<file path="config.mk">
export PLATFORM = ihp-sg13g2
export DESIGN_NAME = oscillator_scheduler
export DESIGN_NICKNAME = d
export VERILOG_FILES = /design/src/rtl/osc_pkg.sv /design/src/rtl/osc_state_ram.sv /design/src/rtl/oscillator_scheduler.sv
export SDC_FILE = /design/constraint.sdc
export NUM_CORES = 1
export LEC_CHECK = 0
export BUFFER_PORTS_ARGS = -buffer_cell sg13g2_buf_2
export CAP_MARGIN = 40
export CORE_ASPECT_RATIO = 1.25
export CORE_UTILIZATION = 50
export CTS_BUF_LIST = sg13g2_buf_4 sg13g2_buf_8
export DETAILED_ROUTE_END_ITERATION = 6
export PLACE_DENSITY_LB_ADDON = 0.2
export SETUP_SLACK_MARGIN = 0.5
export SYNTH_ARGS = -nofsm -noshare
export SYNTH_HDL_FRONTEND = slang
export SYNTH_SLANG_ARGS = --single-unit
</file>
<file path="constraint.sdc">
create_clock -name slow_clk -period 41.9 [get_ports slow_clk]
set_input_delay 8.38 -clock slow_clk [delete_from_list [all_inputs] [get_ports slow_clk]]
set_output_delay 8.38 -clock slow_clk [all_outputs]
set_load 0.02 [all_outputs]
</file>
<file path="src/rtl/osc_pkg.sv">
// Shared types and constants for the oscillator scheduler: Q8.24 words, the
// state triple, the FSM encoding and the theta wrap helper used with OSC_SCHED_WRAP_EN.
package osc_pkg;

    typedef logic signed [31:0] q824_t;

    typedef struct packed {
        q824_t theta;
        q824_t y;
        q824_t z;
    } osc_triple_t;

    typedef enum logic [2:0] {
        IDLE,
        ISSUE,
        WAIT,
        COMMIT,
        FINISH
    } osc_state_t;

    localparam q824_t TWO_PI_Q824    = 32'h06487ED5;
    localparam int    DEFAULT_SETTLE = 24;

    // A single correction is enough because one step moves theta by less than 2pi.
    function automatic q824_t wrap_theta(input q824_t t);
        if (t < 0) return t + TWO_PI_Q824;
        if (t >= TWO_PI_Q824) return t - TWO_PI_Q824;
        return t;
    endfunction

endpackage

</file>
<file path="src/rtl/osc_state_ram.sv">
// N_OSC x 96-bit oscillator state register file: one synchronous write port and
// one combinational read port, cleared by reset.
module osc_state_ram
    import osc_pkg::*;
#(
    parameter int N_OSC = 4,
    parameter int IDX_W = 2
) (
    input  logic             slow_clk,
    input  logic             rst,
    input  logic             we,
    input  logic [IDX_W-1:0] waddr,
    input  osc_triple_t      wdata,
    input  logic [IDX_W-1:0] raddr,
    output osc_triple_t      rdata
);

    osc_triple_t mem [N_OSC];

    // NOTE: every slot has a reset value, so this maps to flops rather than a RAM macro.
    always_ff @(posedge slow_clk or posedge rst) begin
        if (rst) begin
            for (int i = 0; i < N_OSC; i++) mem[i] <= '0;
        end else if (we && int'(waddr) < N_OSC) begin
            mem[waddr] <= wdata;
        end
    end

    assign rdata = (int'(raddr) < N_OSC) ? mem[raddr] : '0;

endmodule

</file>
<file path="src/rtl/oscillator_scheduler.sv">
// Time-multiplexes N_OSC Q8.24 oscillators through one external step datapath.
// Define OSC_SCHED_WRAP_EN to wrap each committed theta into [0, 2pi).
module oscillator_scheduler
    import osc_pkg::*;
#(
    parameter  int N_OSC  = 4,
    parameter  int SETTLE = DEFAULT_SETTLE,
    localparam int IDX_W  = (N_OSC > 1) ? $clog2(N_OSC) : 1
) (
    input  logic             slow_clk,
    input  logic             rst,
    input  logic             start,
    input  logic [15:0]      num_steps,
    input  logic             abort,
    input  logic             load_we,
    input  logic [IDX_W-1:0] load_idx,
    input  logic [31:0]      load_theta,
    input  logic [31:0]      load_y,
    input  logic [31:0]      load_z,
    output logic [31:0]      dp_theta,
    output logic [31:0]      dp_y,
    output logic [31:0]      dp_z,
    output logic [31:0]      dp_n,
    input  logic [31:0]      dp_theta1,
    input  logic [31:0]      dp_y1,
    input  logic [31:0]      dp_z1,
    output logic             busy,
    output logic             done,
    output logic             out_valid,
    output logic [IDX_W-1:0] out_idx,
    output logic [31:0]      out_theta,
    output logic [31:0]      out_y,
    output logic [31:0]      out_z
);

    localparam int CNT_W = (SETTLE > 1) ? $clog2(SETTLE) : 1;

    osc_state_t       state;
    logic [15:0]      num_steps_q;
    logic [15:0]      step;
    logic [15:0]      step_inc;
    logic [IDX_W-1:0] idx;
    logic [CNT_W-1:0] settle_cnt;
    logic             last_idx;

    osc_triple_t      rd_triple;
    osc_triple_t      commit_triple;
    osc_triple_t      wr_triple;
    logic             load_sel;
    logic             wr_en;
    logic [IDX_W-1:0] wr_idx;
    q824_t            commit_theta;

`ifdef OSC_SCHED_WRAP_EN
    assign commit_theta = wrap_theta(dp_theta1);
`else
    assign commit_theta = dp_theta1;
`endif

    assign commit_triple = '{theta: commit_theta, y: dp_y1, z: dp_z1};

    // Loads only land in IDLE; an abort in COMMIT suppresses the write.
    assign load_sel  = (state == IDLE) && load_we;
    assign wr_en     = load_sel || ((state == COMMIT) && !abort);
    assign wr_idx    = load_sel ? load_idx : idx;
    assign wr_triple = load_sel ? '{theta: load_theta, y: load_y, z: load_z} : commit_triple;

    assign last_idx = (idx == IDX_W'(N_OSC - 1));
    assign step_inc = step + 16'd1;

    osc_state_ram #(
        .N_OSC (N_OSC),
        .IDX_W (IDX_W)
    ) u_state_ram (
        .slow_clk (slow_clk),
        .rst      (rst),
        .we       (wr_en),
        .waddr    (wr_idx),
        .wdata    (wr_triple),
        .raddr    (idx),
        .rdata    (rd_triple)
    );

    // NOTE: non-blocking updates throughout, so every branch sees pre-edge state.
    always_ff @(posedge slow_clk or posedge rst) begin
        if (rst) begin
            state       <= IDLE;
            num_steps_q <= '0;
            step        <= '0;
            idx         <= '0;
            settle_cnt  <= '0;
            busy        <= 1'b0;
            done        <= 1'b0;
            out_valid   <= 1'b0;
            out_idx     <= '0;
            out_theta   <= '0;
            out_y       <= '0;
            out_z       <= '0;
            dp_theta    <= '0;
            dp_y        <= '0;
            dp_z        <= '0;
            dp_n        <= '0;
        end else begin
            done      <= 1'b0;
            out_valid <= 1'b0;
            if (state != IDLE && abort) begin
                state <= IDLE;
                busy  <= 1'b0;
            end else begin
                case (state)
                    IDLE: begin
                        if (start) begin
                            num_steps_q <= num_steps;
                            idx         <= '0;
                            step        <= '0;
                            busy        <= 1'b1;
                            state       <= (num_steps == 16'd0) ? FINISH : ISSUE;
                        end
                    end
                    ISSUE: begin
                        dp_theta   <= rd_triple.theta;
                        dp_y       <= rd_triple.y;
                        dp_z       <= rd_triple.z;
                        dp_n       <= {step[7:0], 24'h000000};
                        settle_cnt <= CNT_W'(SETTLE - 1);
                        state      <= WAIT;
                    end
                    WAIT: begin
                        if (settle_cnt == '0) state <= COMMIT;
                        else settle_cnt <= settle_cnt - 1'b1;
                    end
                    COMMIT: begin
                        out_valid <= 1'b1;
                        out_idx   <= idx;
                        out_theta <= commit_theta;
                        out_y     <= dp_y1;
                        out_z     <= dp_z1;
                        if (last_idx) begin
                            idx   <= '0;
                            step  <= step_inc;
                            state <= (step_inc == num_steps_q) ? FINISH : ISSUE;
                        end else begin
                            idx   <= idx + 1'b1;
                            state <= ISSUE;
                        end
                    end
                    FINISH: begin
                        done  <= 1'b1;
                        busy  <= 1'b0;
                        state <= IDLE;
                    end
                    default: state <= IDLE;
                endcase
            end
        end
    end

endmodule

</file>
==> results of run 1 <==
cell type report:
class                      instances  area share
sequential                       631      0.5357
multi-input combinational       1017      0.3223
timing repair buffer             672     0.09769
clock buffer                      97     0.03965
tie                               24    0.003018
inverter                          16    0.001541
clock inverter                     1  0.00009433
worst register-to-register path, delay by kind of cell, from the launching register on:
family,cells,stage delay [ps]
buf+inv,5,1400
simple gates,2,490
compound gates,1,330
flops,1,240
mux,1,220
per-stage QoR:
stage | instances | worst slack [ps]
6_report | 2458 | 31380
4_1_cts | 2458 | 31400
3_5_place_dp | 2360 | 31010
3_3_place_gp | 2360 | 31120
5_1_grt | 2458 | 31240
2_1_floorplan | 1859 | 22730
cells by family after synthesis:
| group | synth area share |
|---|---|
| AOI/OAI and AO/OA | 0.01318 |
| xor gates and xnor gates | 0.003340 |
| buffers and inverters | 0.05055 |
| DFF | 0.5927 |
| muxes | 0.3144 |
| other | 0.0001392 |
| and+or+nand+nor | 0.02574 |
synthesized netlist by cell type, drive strengths merged, types with 9 or more instances:
cell | number | share of area
mux4 | 96 | 0.070
nor2 | 20 | 0.0029
mux2 | 702 | 0.24
nor3 | 13 | 0.0028
inv | 16 | 0.0017
o21ai | 45 | 0.0078
nor4 | 12 | 0.0035
dfrbpq | 631 | 0.59
nand2 | 30 | 0.0043
nor2b | 9 | 0.0016
buf | 171 | 0.049
a21oi | 10 | 0.0017
nand3 | 19 | 0.0033
flip-flops by register name, summed over array words and instances (netlist names), 5 cells and up:
register	flops
dp_n	8
dp_y	32
out_y	32
num_steps_q	16
u_state_ram.mem	384
step	16
dp_z	32
dp_theta	32
settle_cnt	5
out_theta	32
out_z	32
per-layer routing:
metal | track usage | vias up
Metal1 | - | 8520
Metal4 | 0 | 2
Metal2 | 0.2084 | 7983
Metal3 | 0.1741 | 143
Metal5 | 0 | -
report_power, final:
| group | internal (W) | total, W | switching, W |
|---|---|---|---|
| registers | 0.00121 | 0.00131 | 0.0000996 |
| logic | 0.000313 | 0.000543 | 0.000230 |
| clock network | 0.000170 | 0.000318 | 0.000145 |
worst paths after layout:
kind / start / endpoint / slack [ps]
max in group asynchronous: rst / u_state_ram.mem[310]$_DFFE_PP0P_ / 31890
max: abort / u_state_ram.mem[93]$_DFFE_PP0P_ / 31380
min reg2reg: dp_n[27]$_DFFE_PP0P_ / dp_n[27]$_DFFE_PP0P_ / 290
min in group asynchronous: rst / out_theta[13]$_DFFE_PP0P_ / 8310
max reg2reg: idx[0]$_DFFE_PP0P_ / u_state_ram.mem[93]$_DFFE_PP0P_ / 39120
min: dp_n[27]$_DFFE_PP0P_ / dp_n[27]$_DFFE_PP0P_ / 290
==> impl_metrics.yaml, run 1 <==
setup_path:
  required_ps: 42140
  crit_path_cell_trace: "buf_2, nor2_2, nand3_1, inv_2, nand2_1, o21ai_1, buf_1, buf_1, buf_1, buf_1, mux2_1"
  slowest_stage: "o21ai_1"
  start_kind: "input pin"
  worstSetupEndpointType: "flop"
  path_class: "in2reg"
  critPathMaxStageDelay_ps: 330
  cp.depth: 11
  r2r_cells: 9
  critical-path-top-delay-family: "buffers and inverters"
  path_max_fanout: 8
  cp.arrival_ps: 10770
  crit_buf_inv: 6
  critical_path.most_common_cell: "buf_1"
cells_and_area:
  diodes: 0
  areaGrowthSynthToFinish_pct: 10.64
  final_cell_mix: "mux2_1, dfrbpq_1, buf_2"
  regArea_mm2: 0.03091
  fin_area_mm2: 0.05771
  layout_commonest_cell: "mux2_1"
  fillers: 5022
  drive_gt1_frac: 0.2156
  fin_nets: 2673
  final_core_util: 0.5570
  multi_input_area_mm2: 0.01860
hold_path:
  hold_path.class: "reg2reg"
  min_path_cells: 2
route:
  routed_wl_mm: 95.97
  vias_per_cell: 6.773
  wl_metal2_mm: 46.41
  vias: 16650
  dr_wl_metal4_um: 947
  wl_per_cell_um: 39.05
  initialDrtViolationCount: 564
  wl_metal3_mm: 48.60
  drc_errors: 0
  firstDrtPassIters: 4
  drt.antenna.violating_nets: 0
  highest_layer: "Metal5"
status:
  status: "finished with violations"
  violations: "max-fanout violations"
global_routing:
  grt_pass1_vias: 18970
  antenna_found_initial: 1
  track_usage: 0.09525
  grt-ovfl-total: 0
  grt_first_pass_wirelength_mm: 144.3
  grt_max_degree: 17
timing:
  whs_ps: 293.9
  finalSetupTns_ps: 0
  setup_viol: 0
  hold_viol_final: 0
  drv_slew: 0
  slew_headroom: 0.7504
  fin_crit_ps: 10520
  min_period_over_period: 0.2512
  finClkSkew_ps: 23.67
  drv_fanout: 1
  grt_setup_unrepaired: "no"
  worst-slew-pin-transition_ps: 625.9
  fmax_ghz: 0.09502
cts:
  cts_tree: "done"
  cts_htree_levels: 4
  clockRootBuffer: "buf_8"
  clk_pin_slew_ps: 30
  cts.sinks: 631
  cts_resized: 0
  cts_buffer_depth: 3
  cts_buffers: 96
  clock_latency_ps: 380
  cts_setup_buffers: 0
  postCtsHoldBufs: 0
floorplan:
  dieArea_mm2: 0.1283
  ios: 444
  dieWidth_um: 323.9
  initial_core_util: 0.5035
  core_mm2: 0.1036
  rows: 95
  die_height_um: 396.1
  taps: 0
placement:
  gp_congestion: 0.5843
  dpl.hpwl_mm: 74.64
  port_buffers: 419
  placed_cell_area_mm2: 0.05541
synthesis:
  syn_area_per_cell_um2: 28.41
  yosys_warnings: 1
  synthesis.area_mm2: 0.05215
  ys.flop_type: "dfrbpq_1"
  syn_inst: 1836
  synth_cell_types: 37
  synth_seq_cells: 631
  synth-seq-area-share: 0.5927
flow_run:
  drv_cap: 0
power_and_ir_drop:
  power_w: 0.002167
  powerDensity_mw_per_mm2: 37.56
  leakagePower_nw: 3310
  irDropWorstVdd_uv: 508.5
Power figures use the tool's default switching activity.
==> run 2: changes to the inputs <==
==> constraint.sdc (replaced) <==
create_clock -name slow_clk -period 10.7 [get_ports slow_clk]
set_input_delay 2.14 -clock slow_clk [delete_from_list [all_inputs] [get_ports slow_clk]]
set_output_delay 2.14 -clock slow_clk [all_outputs]
set_load 0.02 [all_outputs]
==> run 2 against run 1 <==
The run still ends with max-fanout violations unresolved. Cell area about the same. Combinational power increased to 3.9 times the previous value. Clock skew down 16 ps. Via count down 0.45%. Critical path depth up 3. Hold slack got worse by 12 ps. Sequential power increased to 3.9 times the previous value. Count of clock-buffer cells in the layout did not move. Final cell count is 0.16% higher. Critical path type unchanged. Global-route usage shrank 0.16 points. Routed wire length fell by 1.9%.
==> impl_metrics.yaml, run 2 (synthesis results as in run 1) <==
global_routing:
  grt-ovfl-total: 0
  grt_first_pass_wirelength_mm: 142.6
  antenna_found_initial: 0
  track_usage: 0.09366
  grt_max_degree: 17
  grt_pass1_vias: 19050
cells_and_area:
  fin_nets: 2677
  layout_commonest_cell: "mux2_1"
  regMostFlops: "u_state_ram.mem"
  final_cell_mix: "mux2_1, dfrbpq_1, buf_2"
  fillers: 5044
  diodes: 0
  areaGrowthSynthToFinish_pct: 10.70
  drive_gt1_frac: 0.2157
  largest_reg_flops: 384
  fin_area_mm2: 0.05774
status:
  status: "finished with violations"
  violations: "max-fanout violations"
power_and_ir_drop:
  netSwitchingFraction: 0.2186
  internal_power_w: 0.006618
  irDropWorstVdd_uv: 1219
  powerDensity_mw_per_mm2: 146.8
  p_seq_frac: 0.602
  leakagePower_nw: 3300
  power_frac_comb: 0.251
  power_switching_w: 0.001852
  clkPwrFrac: 0.146
cts:
  cts_htree_levels: 4
  postCtsHoldBufs: 0
  cts.sinks: 631
  cts_resized: 0
  clk_pin_slew_ps: 30
  cts_setup_buffers: 0
  cts_buffers: 96
  cts_tree: "done"
  clockRootBuffer: "buf_8"
  cts_buffer_depth: 3
  clock_latency_ps: 360
placement:
  port_buffers: 419
  dpl.hpwl_mm: 72.71
  preCtsSetupSlack_ps: 5432
  placed_cell_area_mm2: 0.05544
  gp_congestion: 0.5746
setup_path:
  critical_path.most_common_cell: "buf_1"
  critical-path-top-delay-family: "buffers and inverters"
  critPathMaxStageDelay_ps: 310
  path_class: "in2reg"
  cp.arrival_ps: 5130
  slowest_stage: "buf_1"
  crit_path_cell_trace: "buf_2, nor2_2, nand3_1, inv_2, nand3b_1, o21ai_1, buf_1, buf_1, buf_1, buf_1, buf_1, buf_1, buf_1, mux2_1"
  cp.depth: 14
  path_max_fanout: 8
  worstSetupEndpointType: "flop"
  r2r_cells: 12
  crit_buf_inv: 9
  required_ps: 10940
  start_kind: "input pin"
timing:
  fmax_ghz: 0.2045
  fin_ws_ps: 5809
  grt_setup_unrepaired: "no"
  finalSetupTns_ps: 0
  drv_slew: 0
  drv_fanout: 1
  setup_viol: 0
  finClkSkew_ps: 8.068
  worst-slew-pin-transition_ps: 549.8
  fin_crit_ps: 4891
  slew_headroom: 0.7807
  hold_viol_final: 0
  min_period_over_period: 0.4571
floorplan:
  core_mm2: 0.1036
  initial_core_util: 0.5035
  ios: 444
  die_height_um: 396.1
  taps: 0
  dieArea_mm2: 0.1283
  rows: 95
  dieWidth_um: 323.9
route:
  wl_per_cell_um: 38.26
  firstDrtPassIters: 5
  vias: 16570
  vias_per_cell: 6.732
  routed_wl_mm: 94.18
  initialDrtViolationCount: 545
  drt.antenna.violating_nets: 0
  drc_errors: 0
flow_run:
  drv_cap: 0
hold_path:
  hold_path.class: "reg2reg"
  min_path_cells: 2
-- run 2: cell count changes in the layout (fill, tap and decap cells not counted), sizes merged --
cell,change
buf,+4
-- run 2: cell type report --
| type | count | area [µm²] | share of cell area |
|---|---|---|---|
| tie | 24 | 174.2 | 0.003017 |
| sequential | 631 | 30910 | 0.5354 |
| multi-input combinational | 1017 | 18600 | 0.3221 |
| timing repair buffer | 676 | 5666 | 0.09814 |
| inverter | 16 | 90.72 | 0.001571 |
| clock buffer | 97 | 2288 | 0.03963 |
| clock inverter | 1 | 5.443 | 0.00009428 |
-- run 2: metrics by stage --
step | instances | hold WS (ps) | util | total power [W]
after global routing | 2462 | 306.0 | 0.5573 | 0.008835
final | 2462 | 282.3 | 0.5573 | 0.008473
after global placement | 2364 | 280.5 | 0.5352 | 0.007239
after CTS | 2462 | 287.4 | 0.5573 | 0.008531
after floorplan | 1859 | 260.6 | - | 0.006686
after detailed placement | 2364 | 279.3 | 0.5352 | 0.007291
-- run 2: path summary, 6_finish.rpt --
| kind | startpoint | endpoint | slack [ps] |
|---|---|---|---|
| worst max-delay path | abort | u_state_ram.mem[285]$_DFFE_PP0P_ | 5810 |
| worst min-delay path | settle_cnt[3]$_DFFE_PP0P_ | settle_cnt[3]$_DFFE_PP0P_ | 280 |
| worst max register to register | state[2]$_DFFE_PP0P_ | u_state_ram.mem[285]$_DFFE_PP0P_ | 7310 |
| worst min register to register | settle_cnt[3]$_DFFE_PP0P_ | settle_cnt[3]$_DFFE_PP0P_ | 280 |
| max in group asynchronous | rst | dp_z[9]$_DFFE_PP0P_ | 6710 |
| min in group asynchronous | rst | out_theta[13]$_DFFE_PP0P_ | 2000 |
-- run 2: worst min-delay path: cells and delay by family (launching register included) --
kind | cells | cell delay (ps)
flops | 1 | 170
simple gates | 1 | 30
compound gates | 1 | 40
-- run 2: power by group through the flow --
| stage | Clock (W) | Combinational [W] | Sequential (W) |
|---|---|---|---|
| floorplan | 0 | 0.00140 | 0.00528 |
| global placement | 0 | 0.00212 | 0.00511 |
| detailed placement | 0 | 0.00215 | 0.00514 |
| CTS | 0.00125 | 0.00217 | 0.00511 |
| global route | 0.00134 | 0.00231 | 0.00519 |
| finish | 0.00124 | 0.00213 | 0.00510 |
-- run 2: per-layer routing --
metal   routed length, µm  global-route usage
Metal5                  0                   0
Metal4                581           0.0001293
Metal3              47670              0.1702
Metal2              45940              0.2060
==> run 3: changes to the inputs <==
==> constraint.sdc (replaced) <==
create_clock -name slow_clk -period 4.4 [get_ports slow_clk]
set_input_delay 0.88 -clock slow_clk [delete_from_list [all_inputs] [get_ports slow_clk]]
set_output_delay 0.88 -clock slow_clk [all_outputs]
set_load 0.02 [all_outputs]
==> run 3 against run 2 <==
Worst setup slack got worse by 4100 ps. The run still ends with max-fanout violations unresolved. Sequential cell count is the same. Critical path type unchanged. Critical endpoint is now u_state_ram.mem[92]$_DFFE_PP0P_. Combinational power increased by 140%. Clock skew grew 5.8 ps. Sequential power rose by 140%. Highest routed layer unchanged.
==> impl_metrics.yaml, run 3 (synthesis results as in run 1) <==
status:
  status: "finished with violations"
  violations: "max-fanout violations"
route:
  initialDrtViolationCount: 603
  drc_errors: 0
  routed_wl_mm: 96.70
  vias: 16520
  drt.antenna.violating_nets: 0
  vias_per_cell: 6.688
  wl_per_cell_um: 39.15
  firstDrtPassIters: 4
hold_path:
  min_path_cells: 2
  min_to: "dp_n[29]$_DFFE_PP0P_"
  hold_path.class: "reg2reg"
  hold_start: "dp_n[29]$_DFFE_PP0P_"
setup_path:
  worstSetupEndpointType: "flop"
  crit_path_cell_trace: "buf_2, nor2_2, nand3_1, inv_2, nand2_1, o21ai_1, buf_4, buf_1, buf_1, mux2_1"
  crit_buf_inv: 5
  cp-startpoint: "abort"
  rr_startpoint: "state[2]$_DFFE_PP0P_"
  r2r_slack_ps: 1790
  path_max_fanout: 8
  critPathMaxStageDelay_ps: 270
  critical_path.most_common_cell: "buf_1"
  cp.arrival_ps: 2910
  required_ps: 4650
  slowest_stage: "buf_1"
  r2r-end: "u_state_ram.mem[189]$_DFFE_PP0P_"
  start_kind: "input pin"
  critical-path-top-delay-family: "buffers and inverters"
  r2r_cells: 8
  path_class: "in2reg"
floorplan:
  die_height_um: 396.1
  dieArea_mm2: 0.1283
  dieWidth_um: 323.9
  rows: 95
  core_mm2: 0.1036
  initial_core_util: 0.5035
  ios: 444
  taps: 0
placement:
  dpl.hpwl_mm: 75.05
  gp_congestion: 0.5745
  preCtsSetupSlack_ps: 1291
  dp.cells: 2372
  port_buffers: 419
power_and_ir_drop:
  netSwitchingFraction: 0.2196
  irDropWorstVdd_uv: 2875
  powerDensity_mw_per_mm2: 356.9
  power_w: 0.02064
  internal_power_w: 0.01610
  power_frac_comb: 0.252
  leakagePower_nw: 3290
  p_seq_frac: 0.602
  power_switching_w: 0.004532
  clkPwrFrac: 0.145
cts:
  cts.sinks: 631
  clockRootBuffer: "buf_8"
  postCtsHoldBufs: 0
  cts_setup_buffers: 0
  clock_latency_ps: 370
  cts_htree_levels: 4
  cts_buffer_depth: 3
  cts_resized: 0
  cts_tree: "done"
  cts_buffers: 96
  clk_pin_slew_ps: 30
cells_and_area:
  regMostFlops: "u_state_ram.mem"
  largest_reg_flops: 384
  drive_gt1_frac: 0.2182
  final_cell_mix: "mux2_1, dfrbpq_1, buf_2"
  fin_cells: 2470
  fin_nets: 2685
  layout_commonest_cell: "mux2_1"
  diodes: 0
  fillers: 5084
  areaGrowthSynthToFinish_pct: 10.88
timing:
  setup_viol: 0
  fin_crit_ps: 2669
  fin_ws_ps: 1731
  slew_headroom: 0.7142
  finClkSkew_ps: 13.92
  drv_slew: 0
  finalSetupTns_ps: 0
  min_period_over_period: 0.6066
  hold_viol_final: 0
  drv_fanout: 1
  whs_ps: 288.4
  worst-slew-pin-transition_ps: 716.7
  fmax_ghz: 0.3747
  grt_setup_unrepaired: "no"
global_routing:
  grt_first_pass_wirelength_mm: 144.5
  antenna_found_initial: 0
  grt-ovfl-total: 0
  grt_pass1_vias: 18890
  track_usage: 0.09600
  grt_max_degree: 17
flow_run:
  drv_cap: 0
==> run 3: cell count changes in the layout (fill, tap and decap cells not counted), sizes merged <==
cell and delta:
buf +8
==> run 3: power by group through the flow <==
stage / combinational, W / clock, W / sequential (W)
floorplan: 0.00341 / 0 / 0.0127
global placement: 0.00518 / 0 / 0.0124
detailed placement: 0.00526 / 0 / 0.0125
CTS: 0.00529 / 0.00303 / 0.0124
global route: 0.00563 / 0.00323 / 0.0126
finish: 0.00521 / 0.00300 / 0.0124
==> run 3: worst reg2reg max path, stage by stage (launching register included) <==
cell and delay (ps):
dfrbpq_1 240, nor3_2 220, and2_1 340, nand2_2 90, o21ai_1 560, buf_2 300, buf_1 200, buf_1 300
mux2_1 230
==> run 3: cell type report <==
| class | instances | area (µm²) | share of cell area |
|---|---|---|---|
| clock buffers | 97 | 2288 | 0.03956 |
| multi-input cells | 1017 | 18600 | 0.3216 |
| clock inverters | 1 | 5.443 | 0.00009413 |
| flip-flops and latches | 631 | 30910 | 0.5345 |
| repair buffers | 684 | 5755 | 0.09952 |
| inverters | 16 | 94.35 | 0.001632 |
| tie cells | 24 | 174.2 | 0.003012 |
==> run 3: worst max-delay path by stage <==
stage,endpoint,slack (ps),cells after the start
finish,u_state_ram.mem[92]$_DFFE_PP0P_,1730,10
detailed placement,u_state_ram.mem[190]$_DFFE_PP0P_,1290,8
floorplan,busy$_DFFE_PP0P_,620,1
global placement,u_state_ram.mem[92]$_DFFE_PP0P_,1350,10
CTS,u_state_ram.mem[190]$_DFFE_PP0P_,1710,8
global route,u_state_ram.mem[188]$_DFFE_PP0P_,1560,8
==> run 3: metrics by stage <==
step	util	cell area [µm²]
after floorplan	-	52330
after global placement	0.5361	55540
after detailed placement	0.5361	55540
after CTS	0.5582	57830
after global routing	0.5582	57830
final	0.5582	57830
==> run 3: layer usage <==
metal | vias up | track usage | wire length (µm)
Metal5 | - | 0 | 0
Metal4 | 0 | 0 | 557
Metal3 | 121 | 0.1754 | 48640
Metal2 | 7847 | 0.2101 | 47500
Metal1 | 8551 | - | -
